File: config.mk
export PLATFORM = asap7
export DESIGN_NAME = bpsk_bit_framer_flat
export DESIGN_NICKNAME = d
export VERILOG_FILES = /design/src/rtl/bpsk_bit_framer_if.sv /design/src/rtl/bpsk_bit_framer.sv /design/src/flat_wrapper.sv
export SDC_FILE = /design/constraint.sdc
export NUM_CORES = 1
export LEC_CHECK = 0
export ABC_AREA = 0
export BUFFER_PORTS_ARGS = -buffer_cell BUFx3_ASAP7_75t_R
export CAP_MARGIN = 15
export CORE_UTILIZATION = 59
export CORNER = TC
export CTS_CLUSTER_SIZE = 10
export DETAILED_ROUTE_END_ITERATION = 10
export PLACE_DENSITY = 0.84
export SLEW_MARGIN = 20
export SYNTH_ARGS = -nofsm -noshare
export SYNTH_HDL_FRONTEND = slang
export SYNTH_SLANG_ARGS = --single-unit
File: constraint.sdc
# times in ps, capacitances in fF
create_clock -name clk -period 390 [get_ports clk]
set_clock_uncertainty 15 [all_clocks]
set_input_delay 0 -clock clk [delete_from_list [all_inputs] [get_ports clk]]
set_output_delay 0 -clock clk [all_outputs]
set_load 2 [all_outputs]
File: src/rtl/bpsk_bit_framer_if.sv
// Byte stream handshake into the BPSK bit framer.
// The source drives data_in/data_valid; the framer answers with data_ready.
interface bpsk_bit_framer_if;
  logic [7:0] data_in;
  logic       data_valid;
  logic       data_ready;

  modport master (output data_in, output data_valid, input data_ready);
  modport slave  (input data_in, input data_valid, output data_ready);
endinterface

File: src/rtl/bpsk_bit_framer.sv
// BPSK bit framer: takes bytes from a valid/ready stream, adds an alternating
// preamble per burst and serialises data MSB-first onto the phase bit.
// A one-byte holding register allows back-to-back bytes with no gap.
//
// state    | meaning
// ---------+--------------------------------------------------------------
// IDLE     | no burst; waits for en & a held byte, phase keeps last value
// PREAMBLE | sending 1,0,1,0,... preamble bits
// DATA     | shifting out the loaded byte; reloads from hold if a byte waits
module bpsk_bit_framer #(
  parameter int SAMPLES_PER_SYMBOL = 64,
  parameter int PREAMBLE_LEN       = 8,
  parameter int DIFF_ENC           = 0
) (
  input  logic                 clk,
  input  logic                 rstn,
  input  logic                 en,
  bpsk_bit_framer_if.slave     s_if,
  output logic                 phase,
  output logic                 carrier_en,
  output logic                 sym_strobe,
  output logic                 busy
);

  localparam int CW = $clog2(SAMPLES_PER_SYMBOL);
  // A zero-length preamble still needs a legal one-bit counter.
  localparam int PW = (PREAMBLE_LEN > 0) ? $clog2(PREAMBLE_LEN + 1) : 1;
  localparam logic [CW-1:0] SYM_LAST = CW'(SAMPLES_PER_SYMBOL - 1);
  localparam logic [PW-1:0] PRE_LAST = PW'((PREAMBLE_LEN > 0) ? PREAMBLE_LEN - 1 : 0);

  typedef enum logic [1:0] {IDLE, PREAMBLE, DATA} state_t;

  state_t          state_q, state_d;
  logic [CW-1:0]   sym_cnt_q, sym_cnt_d;
  logic [PW-1:0]   pre_cnt_q, pre_cnt_d;
  logic [2:0]      bit_cnt_q, bit_cnt_d;
  // Bits still to send after the one currently on phase, next bit in [6].
  logic [6:0]      shift_q, shift_d;
  logic [7:0]      hold_q, hold_d;
  logic            hold_full_q, hold_full_d;
  logic            phase_q, phase_d;
  logic            strobe_q, strobe_d;

  logic            accept;
  logic            boundary;
  logic            start_bit;
  logic            bit_val;
  logic            load;

  assign accept   = s_if.data_valid & ~hold_full_q;
  assign boundary = en & (state_q != IDLE) & (sym_cnt_q == SYM_LAST);

  // Next-state logic: handshake, symbol timer, FSM and phase update.
  always_comb begin
    state_d     = state_q;
    sym_cnt_d   = sym_cnt_q;
    pre_cnt_d   = pre_cnt_q;
    bit_cnt_d   = bit_cnt_q;
    shift_d     = shift_q;
    hold_d      = hold_q;
    hold_full_d = hold_full_q;
    start_bit   = 1'b0;
    bit_val     = 1'b0;
    load        = 1'b0;

    if (accept) begin
      hold_d      = s_if.data_in;
      hold_full_d = 1'b1;
    end

    if (en && (state_q != IDLE)) begin
      sym_cnt_d = boundary ? '0 : sym_cnt_q + 1'b1;
    end

    case (state_q)
      IDLE: begin
        if (en && hold_full_q) begin
          start_bit = 1'b1;
          if (PREAMBLE_LEN > 0) begin
            state_d   = PREAMBLE;
            pre_cnt_d = '0;
            bit_val   = 1'b1;
          end else begin
            state_d = DATA;
            load    = 1'b1;
          end
        end
      end
      PREAMBLE: begin
        if (boundary) begin
          start_bit = 1'b1;
          if (pre_cnt_q == PRE_LAST) begin
            state_d = DATA;
            load    = 1'b1;
          end else begin
            pre_cnt_d = pre_cnt_q + 1'b1;
            // Next index is k+1, whose bit ~(k+1)[0] equals k[0].
            bit_val   = pre_cnt_q[0];
          end
        end
      end
      DATA: begin
        if (boundary) begin
          if (bit_cnt_q == 3'd7) begin
            if (hold_full_q) begin
              start_bit = 1'b1;
              load      = 1'b1;
            end else begin
              state_d = IDLE;
            end
          end else begin
            start_bit = 1'b1;
            bit_val   = shift_q[6];
            shift_d   = {shift_q[5:0], 1'b0};
            bit_cnt_d = bit_cnt_q + 1'b1;
          end
        end
      end
      default: state_d = IDLE;
    endcase

    // Load never coincides with accept: ready is low while hold is full.
    if (load) begin
      bit_val     = hold_q[7];
      shift_d     = hold_q[6:0];
      bit_cnt_d   = '0;
      hold_full_d = 1'b0;
    end

    if (start_bit) begin
      phase_d = (DIFF_ENC != 0) ? (phase_q ^ bit_val) : bit_val;
    end else begin
      phase_d = phase_q;
    end
    strobe_d = start_bit;
  end

  // State registers; async reset aborts any burst and drops the held byte.
  always_ff @(posedge clk or negedge rstn) begin
    if (!rstn) begin
      state_q     <= IDLE;
      sym_cnt_q   <= '0;
      pre_cnt_q   <= '0;
      bit_cnt_q   <= '0;
      shift_q     <= '0;
      hold_q      <= '0;
      hold_full_q <= 1'b0;
      phase_q     <= 1'b0;
      strobe_q    <= 1'b0;
    end else begin
      state_q     <= state_d;
      sym_cnt_q   <= sym_cnt_d;
      pre_cnt_q   <= pre_cnt_d;
      bit_cnt_q   <= bit_cnt_d;
      shift_q     <= shift_d;
      hold_q      <= hold_d;
      hold_full_q <= hold_full_d;
      phase_q     <= phase_d;
      strobe_q    <= strobe_d;
    end
  end

  assign s_if.data_ready = ~hold_full_q;
  assign phase           = phase_q;
  assign sym_strobe      = strobe_q;
  assign carrier_en      = en & (state_q != IDLE);
  assign busy            = (state_q != IDLE) | hold_full_q;

endmodule
File: src/flat_wrapper.sv
// flat-port wrapper written by rule: the top's interface ports become plain ports
module bpsk_bit_framer_flat 
#(
  parameter int SAMPLES_PER_SYMBOL = 64,
  parameter int PREAMBLE_LEN       = 8,
  parameter int DIFF_ENC           = 0
)
  (clk, rstn, en, phase, carrier_en, sym_strobe, busy, s_if_data_in, s_if_data_valid, s_if_data_ready);
  bpsk_bit_framer_if s_if_i ();
  input  logic clk;
  input  logic rstn;
  input  logic en;
  output logic phase;
  output logic carrier_en;
  output logic sym_strobe;
  output logic busy;
  input wire logic [$bits(s_if_i.data_in)-1:0] s_if_data_in;
  input wire logic [$bits(s_if_i.data_valid)-1:0] s_if_data_valid;
  output wire logic [$bits(s_if_i.data_ready)-1:0] s_if_data_ready;
  assign s_if_i.data_in = s_if_data_in;
  assign s_if_i.data_valid = s_if_data_valid;
  assign s_if_data_ready = s_if_i.data_ready;
  bpsk_bit_framer #(.SAMPLES_PER_SYMBOL(SAMPLES_PER_SYMBOL), .PREAMBLE_LEN(PREAMBLE_LEN), .DIFF_ENC(DIFF_ENC)) u_core (.clk(clk), .rstn(rstn), .en(en), .s_if(s_if_i), .phase(phase), .carrier_en(carrier_en), .sym_strobe(sym_strobe), .busy(busy));
endmodule
==> results of run 1 <==
[how the worst max path moves through the flow]
stage,from,to,depth (start not counted)
2_1_floorplan,u_core.pre_cnt_q[0],u_core.bit_cnt_q[1],6
3_3_place_gp,u_core.state_q[0],u_core.phase,5
3_5_place_dp,u_core.sym_cnt_q[3],u_core.bit_cnt_q[1],5
4_1_cts,u_core.sym_cnt_q[3],u_core.bit_cnt_q[1],5
5_1_grt,u_core.sym_cnt_q[3],u_core.bit_cnt_q[1],5
6_report,u_core.state_q[0],u_core.phase,5
[metal layers]
layer  wire [µm]  share of wire (%)  vias up
M1             -                  -      691
M2           170                 33     1059
M3           268                 52      159
M4            61                 12       13
M5            11                2.2        0
M6             0                  0        0
M7             0                  0        -
[power groups by stage]
stage	Combinational, µW	Sequential (µW)	Clock (µW)
after global routing	80.2	144	72.3
final	77.1	143	70.2
after global placement	64.6	145	0
after CTS	75.0	142	69.6
after detailed placement	65.6	146	0
after floorplan	55.2	142	0
[placed cells by master, fill, tap and decap left out, types with 4 or more instances in the layout]
cell type	n
AO21x1	5
NAND2x1	16
OR3x1	9
OA21x2	16
BUFx3	17
AND2x2	8
TIEHIx1	33
INVx1	14
NOR2x1	4
AO221x1	7
BUFx2	46
OAI21x1	10
DFFASRHQNx1	33
XOR2x2	4
[layout make-up]
cell class | instances | area [µm²] | share of cell area [%]
tie | 33 | 1.44 | 4.45
clock inverter | 1 | 0.102 | 0.315
sequential | 33 | 12.5 | 38.6
timing repair buffer | 58 | 4.48 | 13.8
inverter | 14 | 0.612 | 1.89
tap | 46 | 1.34 | 4.14
clock buffer | 7 | 0.744 | 2.29
multi-input combinational | 101 | 11.2 | 34.5
[per-stage QoR]
| stage | total power (µW) | instances | setup slack, ps |
|---|---|---|---|
| floorplan | 197 | 187 | 79.8 |
| global placement | 209 | 244 | 73.1 |
| detailed placement | 211 | 244 | 70.5 |
| CTS | 287 | 293 | 64.3 |
| global route | 297 | 293 | 52.5 |
| finish | 290 | 293 | 57.8 |
[cell families (layout without fill, tap and decap cells)]
logic type	after synthesis	in the layout
xor gates and xnor gates	5	5
buffers and inverters	20	80
other	1	33
AOI/OAI and AO/OA	47	47
DFF	33	33
and+or+nand+nor	49	49
[repair_timing]
action,CTS,global route
gates resized for setup,0,0
hold buffers,41,0
hold endpoints to repair,47,0
[critical path: stages (launching register included)]
cell	delay (ps)
DFFASRHQNx1	89
INVx1	45
OR3x1	69
AO21x1	35
AO33x2	43
OR3x1	30
[registers in the layout (all words and copies together) (netlist names)]
register / cells
u_core.hold_q: 8
u_core.shift_q: 7
u_core.sym_cnt_q: 6
u_core.pre_cnt_q: 4
u_core.bit_cnt_q: 3
u_core.state_q: 2
u_core.hold_full_q: 1
u_core.phase: 1
u_core.sym_strobe: 1
==> qor.txt, run 1 <==
Status: finished, final reports clean
Fmax: 3.01 GHz
Sequential Power Share: 49.3%
Reg2Reg Depth: 5
LEAKAGE: 0.0236 µW
Min cycle time layout: 332 ps
Drt pass-1 iters: 3
First-pass GRT wire length: 852 µm
Hold Path Class: primary input to flop
Adder-Cell Fraction of Synth Area: 0%
Residual DRC count: 0
Chip Width: 8.49 µm
M4 GRT Util: 3.34%
Final worst-path cycle share: 85.2%
Vias per Instance: 6.56
Most frequent cell after synthesis: DFFASRHQNx1
Nets: 258
Xor/xnor share of the synthesized area: 3.22%
Gr ovfl total: 0
Full die area: 72.1 µm²
Fin. Hold Viols: 0
Worst r2r src: u_core.state_q[0]
Synth top area share: 50.3%
1st-iter DRT viols: 87
Share of cells above drive strength 1: 42.1%
Worst-skew pair later-pin latency: 54 ps
Die H: 8.49 µm
Core area: 39.9 µm²
Simple-gate share of the synthesized area: 18.7%
Clk sinks: 33
Post-synthesis compound-gate area fraction: 23.0%
Final wirelength: 511 µm
Ys Warns: 1
Ratio of total power to cell area: 8960 nW/µm²
Sequential-to-total area share from yosys stat: 50.3%
Hpwl dp: 297 µm
Most frequent cells after synthesis: DFFASRHQNx1, NAND2x1, OA21x2
Synth Flop Type: DFFASRHQNx1
Vias in the first global route: 1787
Fin area: 32.4 µm²
Mapped Area: 24.9 µm²
Layout area overhead: 30.3%
Post-synthesis register bit count: 33
Peak VDD IR: 3920 µV
Placed cell areas: 28.6 µm²
Final Hold Slack: 3.08 ps
CTS tree: done
Post-synth top area cell: DFFASRHQNx1
Ranking of synthesized cells by area: DFFASRHQNx1, OA21x2, NAND2x1, OAI21x1, AO221x1
WL per Instance: 1.74 µm
I/O pin count: 17
DR vias: 1922
Max clock buf depth: 2
TNS Setup: 0 ps
Sw Ratio: 30.8%
Synthesized area per cell: 0.160 µm²
Slew @ Worst Pin: 146 ps
P_int: 201 µW
Setup violations, final: 0
Largest net degree at the start of global routing: 34
Synth Instances: 155
Max-slew headroom: 54.5%
Max Cap Viol: 0
Post-CTS Setup Repair Bufs: 0
Worst Path Required: 424 ps
Largest family of logic cells by synthesized area: compound AO/OA/AOI/OAI gates
GRT busiest layer: M2
Global Route M3 Usage: 19.8%
Fraction of registers with async set/reset: 100%
Crit-path max FO: 12
Final ANT Viol Nets: 0
Netlist cell types: 29
Arr. time, crit path: 366 ps
Fin util: 81.2%
Worst Setup Path Type: flop to flop
Total GRT Usage: 9.67%
M2 usage in global routing: 21.9%
Ant diodes: 0
Hold Path End: u_core.hold_full_q
Net Sw Power: 89.4 µW
Max H-tree Level: 2
Crit end category: flop
Hold depth: 5
RSZ-0062 raised after global routing: false
Row count: 23
Combinational power share: 26.5%
Fillers: 158
Startpoint Class: flop
Reg2reg end: u_core.phase
Starting Density: 62.3%
Min-delay src: s_if_data_valid
CTS buffer count: 5
Slew Limit Fails: 0
Worst-path clk slew: 32 ps
# port buffers: 16
Root buf cell: BUFx2
R2R Setup Slk: 58 ps
Final Wtd Congestion: 0.508
Clock group share of total power: 24.2%
No activity file was read; power rests on OpenSTA's default activity.
==> run 2: changes to the inputs <==
--- a/config.mk
+++ b/config.mk
@@ -8,6 +8,7 @@
 export ABC_AREA = 0
 export BUFFER_PORTS_ARGS = -buffer_cell BUFx3_ASAP7_75t_R
 export CAP_MARGIN = 15
+export CORE_MARGIN = 1.2
 export CORE_UTILIZATION = 59
 export CORNER = TC
 export CTS_CLUSTER_SIZE = 10
==> qor.txt, run 2 (synthesis gave the netlist of run 1 again) <==
Combinational power share: 26.1% (-0.4 points)
DR vias: 1828 (-4.9%)
Max-slew headroom: 54.2% (-0.33 points)
Status: finished, violations left
Largest regs: u_core.hold_q x8, u_core.shift_q x7, u_core.sym_cnt_q x6
DR WL M4: 43 µm (-30%)
Die H: 8.89 µm (+4.7%)
Worst Path Required: 409 ps (-15 ps)
P_int: 208 µW (+3.4%)
Final worst-path cycle share: 84.8% (-0.35 points)
Commonest non-fill, non-tap cell in the layout: BUFx2
I/O pin count: 17 (unchanged)
Slew @ Worst Pin: 147 ps (+1.05 ps)
Arr. time, crit path: 349 ps (-17 ps)
Worst-path clk slew: 30 ps (-2 ps)
Max Cap Viol: 0 (unchanged)
Failing checks: negative hold slack
Chip Width: 8.89 µm (+4.7%)
Hold Path Class: primary input to asynchronous set/reset pin
Max clock buf depth: 2 (unchanged)
Fmax: 3.02 GHz (+0.41%)
Post-CTS Setup Repair Bufs: 0 (unchanged)
Max reg flops: 8 (unchanged)
Final Wtd Congestion: 0.490 (-3.6%)
Layout area overhead: 30.0%
Net Sw Power: 84.5 µW (-5.5%)
TNS Setup: 0 ps (unchanged)
Clock group share of total power: 25.1% (+0.9 points)
Gr ovfl total: 0 (unchanged)
Fin. Hold Viols: 5 (+5)
Sw Ratio: 28.9% (-1.9 points)
Hpwl dp: 304 µm (+2.3%)
WL per Instance: 1.64 µm (-6.0%)
Vias per Instance: 6.28 (-4.2%)
Slew Limit Fails: 0 (unchanged)
Vias in the first global route: 1713 (-4.1%)
First-pass GRT wire length: 816 µm (-4.2%)
Final wirelength: 477 µm (-6.7%)
RSZ-0062 raised after global routing: false
Total GRT Usage: 8.16% (-1.5 points)
Min cycle time layout: 331 ps (-1.37 ps)
Max H-tree Level: 2 (unchanged)
# port buffers: 16 (unchanged)
DRT M2 WL: 173 µm (+1.8%)
Startpoint Class: flop
R2R Setup Slk: 59 ps (about the same)
Largest net degree at the start of global routing: 34 (unchanged)
1st-iter DRT viols: 41 (-53%)
Nets: 256 (-0.78%)
Final Hold Slack: -2.11 ps (-5.19 ps)
Setup violations, final: 0 (unchanged)
Full die area: 79.1 µm² (+9.6%)
Clk sinks: 33 (unchanged)
Root buf cell: BUFx2
CTS tree: done
Crit-path max FO: 11 (-1)
Residual DRC count: 0 (unchanged)
Ant diodes: 0 (unchanged)
Drt pass-1 iters: 4 (+1)
Worst Setup Path Type: flop to flop
Starting Density: 62.3% (unchanged)
Crit end category: flop
Ratio of total power to cell area: 9040 nW/µm² (+0.87%)
Worst Slack Setup Final: 59.2 ps (+1.37 ps)
Sequential Power Share: 48.8% (-0.5 points)
Worst-skew pair later-pin latency: 51 ps (-2 ps)
Final ANT Viol Nets: 0 (unchanged)
DP Worst Slack: 66.3 ps (-4.18 ps)
Most frequent cells in the layout: BUFx2, DFFASRHQNx1, TIEHIx1
Largest Register: u_core.hold_q
Share of cells above drive strength 1: 41.6% (-0.47 points)
Core area: 39.9 µm² (unchanged)
Peak VDD IR: 4060 µV (+3.5%)
Routed length on M3: 251 µm (-6.3%)
Row count: 23 (unchanged)
LEAKAGE: 0.0236 µW (-0.11%)
CTS buffer count: 5 (unchanged)
==> run 2: cell types whose count changed in the layout (fill, tap and decap cells not counted), sizes merged <==
| cell | change |
|---|---|
| BUF | -1 |
| INV | -1 |
==> run 2: cell type report <==
cell class,instances,area (µm²)
Inverter,14,0.612
Fill cell,154,7.57
Timing Repair Buffer,56,4.33
Clock buffer,8,0.919
Tie cell,33,1.44
Tap cell,46,1.34
Sequential cell,33,12.5
Multi-Input combinational cell,101,11.2
==> run 2: metrics by stage <==
stage / instances / util, % / total power [µW] / hold WS (ps) / cell area, µm²
4_1_cts: 289 / 80.7 / 290 / 0.622 / 32.2
3_3_place_gp: 244 / 71.6 / 210 / 0.934 / 28.6
6_report: 291 / 81.0 / 292 / -2.11 / 32.3
3_5_place_dp: 244 / 71.6 / 211 / 1.21 / 28.6
2_1_floorplan: 187 / - / 197 / -36.2 / 26.3
5_1_grt: 291 / 81.0 / 301 / 0.308 / 32.3
==> run 2: worst paths after layout <==
kind | start | to | cells past startpoint
min in group clk | s_if_data_in[5] | u_core.hold_q[5] | 5
worst min register to register | u_core.shift_q[2] | u_core.shift_q[2] | 1
worst min-delay path | rstn | u_core.bit_cnt_q[0] | 4
worst max-delay path | u_core.sym_cnt_q[3] | u_core.bit_cnt_q[1] | 5
worst max register to register | u_core.sym_cnt_q[3] | u_core.bit_cnt_q[1] | 5
max in group asynchronous | rstn | u_core.phase | 4
==> run 2: repair_timing <==
item / 4_1_cts / 5_1_grt
resized for setup: 0 / 0
endpoints found under the hold margin: 46 / 2
hold buffers: 37 / 2
==> run 2: power by group through the flow <==
| stage | clock network [µW] | registers, µW | logic [µW] |
|---|---|---|---|
| final | 73.4 | 143 | 76.2 |
| after global routing | 77.3 | 144 | 79.6 |
| after CTS | 73.6 | 142 | 74.5 |
| after detailed placement | 0 | 145 | 65.7 |
| after global placement | 0 | 145 | 64.7 |
| after floorplan | 0 | 142 | 55.2 |
==> run 2: critical path: stages, from the launching register on <==
cell and delay, ps:
DFFASRHQNx1 74, OR5x1 58, OR4x2 68, INVx1 24, OA21x2 42, AO32x1 31
==> run 2: per-layer routing <==
metal | GRT usage [%] | vias up | share of wire (%)
M3 | 17.0 | 110 | 53
M6 | 0 | 0 | 0
M7 | 0 | - | 0
M4 | 2.63 | 13 | 9.0
M2 | 17.4 | 1018 | 36
M1 | - | 687 | -
M5 | 2.74 | 0 | 2.1
==> run 3: changes to the inputs <==
--- a/config.mk
+++ b/config.mk
@@ -5,11 +5,11 @@
 export SDC_FILE = /design/constraint.sdc
 export NUM_CORES = 1
 export LEC_CHECK = 0
-export ABC_AREA = 0
+export ABC_AREA = 1
 export BUFFER_PORTS_ARGS = -buffer_cell BUFx3_ASAP7_75t_R
 export CAP_MARGIN = 15
 export CORE_MARGIN = 1.2
-export CORE_UTILIZATION = 59
+export CORE_UTILIZATION = 60
 export CORNER = TC
 export CTS_CLUSTER_SIZE = 10
 export DETAILED_ROUTE_END_ITERATION = 10
==> constraint.sdc (replaced) <==
# times in ps, capacitances in fF
create_clock -name clk -period 313 [get_ports clk]
set_clock_uncertainty 15 [all_clocks]
set_input_delay 0 -clock clk [delete_from_list [all_inputs] [get_ports clk]]
set_output_delay 0 -clock clk [all_outputs]
set_load 2 [all_outputs]
==> qor.txt, run 3 <==
Status: finished, final reports clean
Core area: 46.7 µm² (+17%)
Starting Density: 62.6% (+0.29 points)
Tot Pwr: 546 µW (+87%)
Reg2Reg Depth: 8 (+3)
Share of cells above drive strength 1: 32.6% (-9.0 points)
Hold Path End: u_core.sym_strobe
Max H-tree Level: 2 (unchanged)
DR vias: 2220 (+21%)
Netlist cell types: 26 (-10%)
Hold Path Class: primary input to flop
Residual DRC count: 0 (unchanged)
Fin. Hold Viols: 0 (-5)
Gr ovfl total: 0 (unchanged)
Peak VDD IR: 3590 µV (-12%)
Layout area overhead: 29.9% (about the same)
Min-delay src: en
Ant diodes: 0 (unchanged)
Commonest non-fill, non-tap cell in the layout: BUFx2
Synthesized area per cell: 0.141 µm² (-12%)
Full die area: 87.9 µm² (+11%)
Setup violations, final: 0 (unchanged)
# port buffers: 16 (unchanged)
Largest net degree at the start of global routing: 34 (unchanged)
Ranking of synthesized cells by area: DFFASRHQNx1, NAND2x1, OAI21x1, AOI21x1, NOR2x1
Ratio of total power to cell area: 14400 nW/µm² (+59%)
Startpoint Class: flop
Nets: 324 (+27%)
Total GRT Usage: 8.31% (+0.14 points)
Reg2reg end: u_core.pre_cnt_q[3]
Largest Register: u_core.hold_q
CTS resizes: 0 (unchanged)
Synth Instances: 207 (+34%)
DR WL M4: 51 µm (+19%)
Post-synthesis register bit count: 33 (unchanged)
Drt pass-1 iters: 2 (-2)
Final Wtd Congestion: 0.504 (+3.0%)
Worst r2r src: u_core.state_q[1]
WL per Instance: 1.54 µm (-6.2%)
Crit end category: flop
Root buf cell: BUFx2
Final std cells w/o fill: 363 (+25%)
Min cycle time layout: 305 ps (-26.3 ps)
Most frequent cells in the layout: BUFx2, NAND2x1, DFFASRHQNx1, TIEHIx1, INVx1
Final wirelength: 558 µm (+17%)
Final worst-path cycle share: 97.3% (+12 points)
CTS buffer count: 5 (unchanged)
R2R Setup Slk: 8 ps (-51 ps)
Max reg flops: 8 (unchanged)
Chip Width: 9.38 µm (+5.5%)
Max-slew headroom: 51.3% (-2.9 points)
Worst Setup Path Type: flop to flop
Fin util: 81.3% (+0.31 points)
Hold depth: 6
Fmax: 3.28 GHz (+8.6%)
DRT M2 WL: 203 µm (+17%)
Max clock buf depth: 2 (unchanged)
Cells after DPL: 308 (+26%)
Fillers: 203 (+32%)
Fraction of registers with async set/reset: 100% (unchanged)
Sequential-to-total area share from yosys stat: 42.8% (-7.5 points)
Slew @ Worst Pin: 156 ps (+9.41 ps)
Vias in the first global route: 2022 (+18%)
Mapped Area: 29.2 µm² (+17%)
Largest regs: u_core.hold_q x8, u_core.shift_q x7, u_core.sym_cnt_q x6
First-pass GRT wire length: 943 µm (+16%)
Synth top area share: 42.8% (-7.5 points)
Hpwl dp: 333 µm (+9.6%)
Crit-path max FO: 8 (-3)
Most frequent cell after synthesis: NAND2x1
I/O pin count: 17 (unchanged)
Synth Flop Type: DFFASRHQNx1
Arr. time, crit path: 323 ps (-26 ps)
Row count: 25 (+8.7%)
1st-iter DRT viols: 28 (-32%)
Die H: 9.38 µm (+5.5%)
LEAKAGE: 0.0266 µW (+13%)
Worst-skew pair later-pin latency: 52 ps (about the same)
Final ANT Viol Nets: 0 (unchanged)
Max Cap Viol: 0 (unchanged)
Most frequent cells after synthesis: NAND2x1, DFFASRHQNx1, INVx1
Clk sinks: 33 (unchanged)
Multi-input gate area: 14.9 µm² (+33%)
Slew Limit Fails: 0 (unchanged)
Post-synth top area cell: DFFASRHQNx1
Reg area: 12.5 µm² (unchanged)
Routed length on M3: 287 µm (+14%)
Worst-path clk slew: 32 ps (+3 ps)
Worst Path Required: 331 ps (-77 ps)
Ys Warns: 1 (unchanged)
CTS tree: done
Vias per Instance: 6.12 (-2.6%)
==> run 3: worst max path at each step <==
stage,startpoint,end,slack [ps],cells past startpoint
2_1_floorplan,u_core.state_q[0],u_core.bit_cnt_q[1],13,7
3_3_place_gp,u_core.sym_cnt_q[0],u_core.pre_cnt_q[3],19,6
3_5_place_dp,u_core.state_q[0],u_core.bit_cnt_q[1],12,8
4_1_cts,u_core.state_q[0],u_core.bit_cnt_q[1],11,8
5_1_grt,u_core.state_q[0],u_core.bit_cnt_q[1],-0.4,8
6_report,u_core.state_q[1],u_core.pre_cnt_q[3],8,8
==> run 3: cell families after synthesis <==
group	share of synthesized area, %
AO/OA/AOI/OAI	22.5
XOR/XNOR	2.74
buffers and inverters	6.09
flip-flops	42.8
other	0.150
AND/OR/NAND/NOR	25.7
==> run 3: layer usage <==
metal  vias to the layer above  share of wire (%)  GRT usage, %
M6                           0                  0             0
M2                        1231                 36          19.3
M1                         830                  -             -
M5                           0                2.9          2.67
M7                           -                  0             0
M4                          19                9.1          2.38
M3                         140                 51          16.2
==> run 3: worst max-delay path: stages (launching register included) <==
cell	delay, ps
DFFASRHQNx1	73
BUFx3	25
AND2x4	23
NOR2x2	21
INVx6	19
NOR2x2	17
OAI21x1	43
NOR2x2	29
AOI21x1	16
==> run 3: metrics by stage <==
stage          setup TNS (ps)  worst slack (ps)  hold WS [ps]  cell area (µm²)
3_3_place_gp                0              18.6          1.65             33.8
5_1_grt                -0.597            -0.450          4.40             38.0
3_5_place_dp                0              12.5          1.57             33.8
2_1_floorplan               0              13.1         -36.2             30.6
4_1_cts                     0              10.8          2.82             37.5
6_report                    0              8.42          5.52             38.0
==> run 3: final cells by class <==
type,count,area share (%)
clock buffers,7,1.61
clock inverters,1,0.192
inverters,33,4.30
multi-input cells,138,39.2
flip-flops and latches,33,33.0
well taps,50,3.84
tie cells,33,3.80
repair buffers,68,14.1
==> run 3: timing repair <==
| action | 4_1_cts | 5_1_grt |
|---|---|---|
| endpoints found under the setup margin | 0 | 9 |
| setup buffers | 0 | 5 |
| hold endpoints to repair | 53 | 0 |
| hold buffers | 42 | 0 |
==> run 3: report_power, final <==
| part | switching [µW] | leakage (µW) | internal [µW] |
|---|---|---|---|
| clock network | 43.2 | 0.000725 | 31.3 |
| logic | 179 | 0.0202 | 117 |
| registers | 28.1 | 0.00563 | 147 |
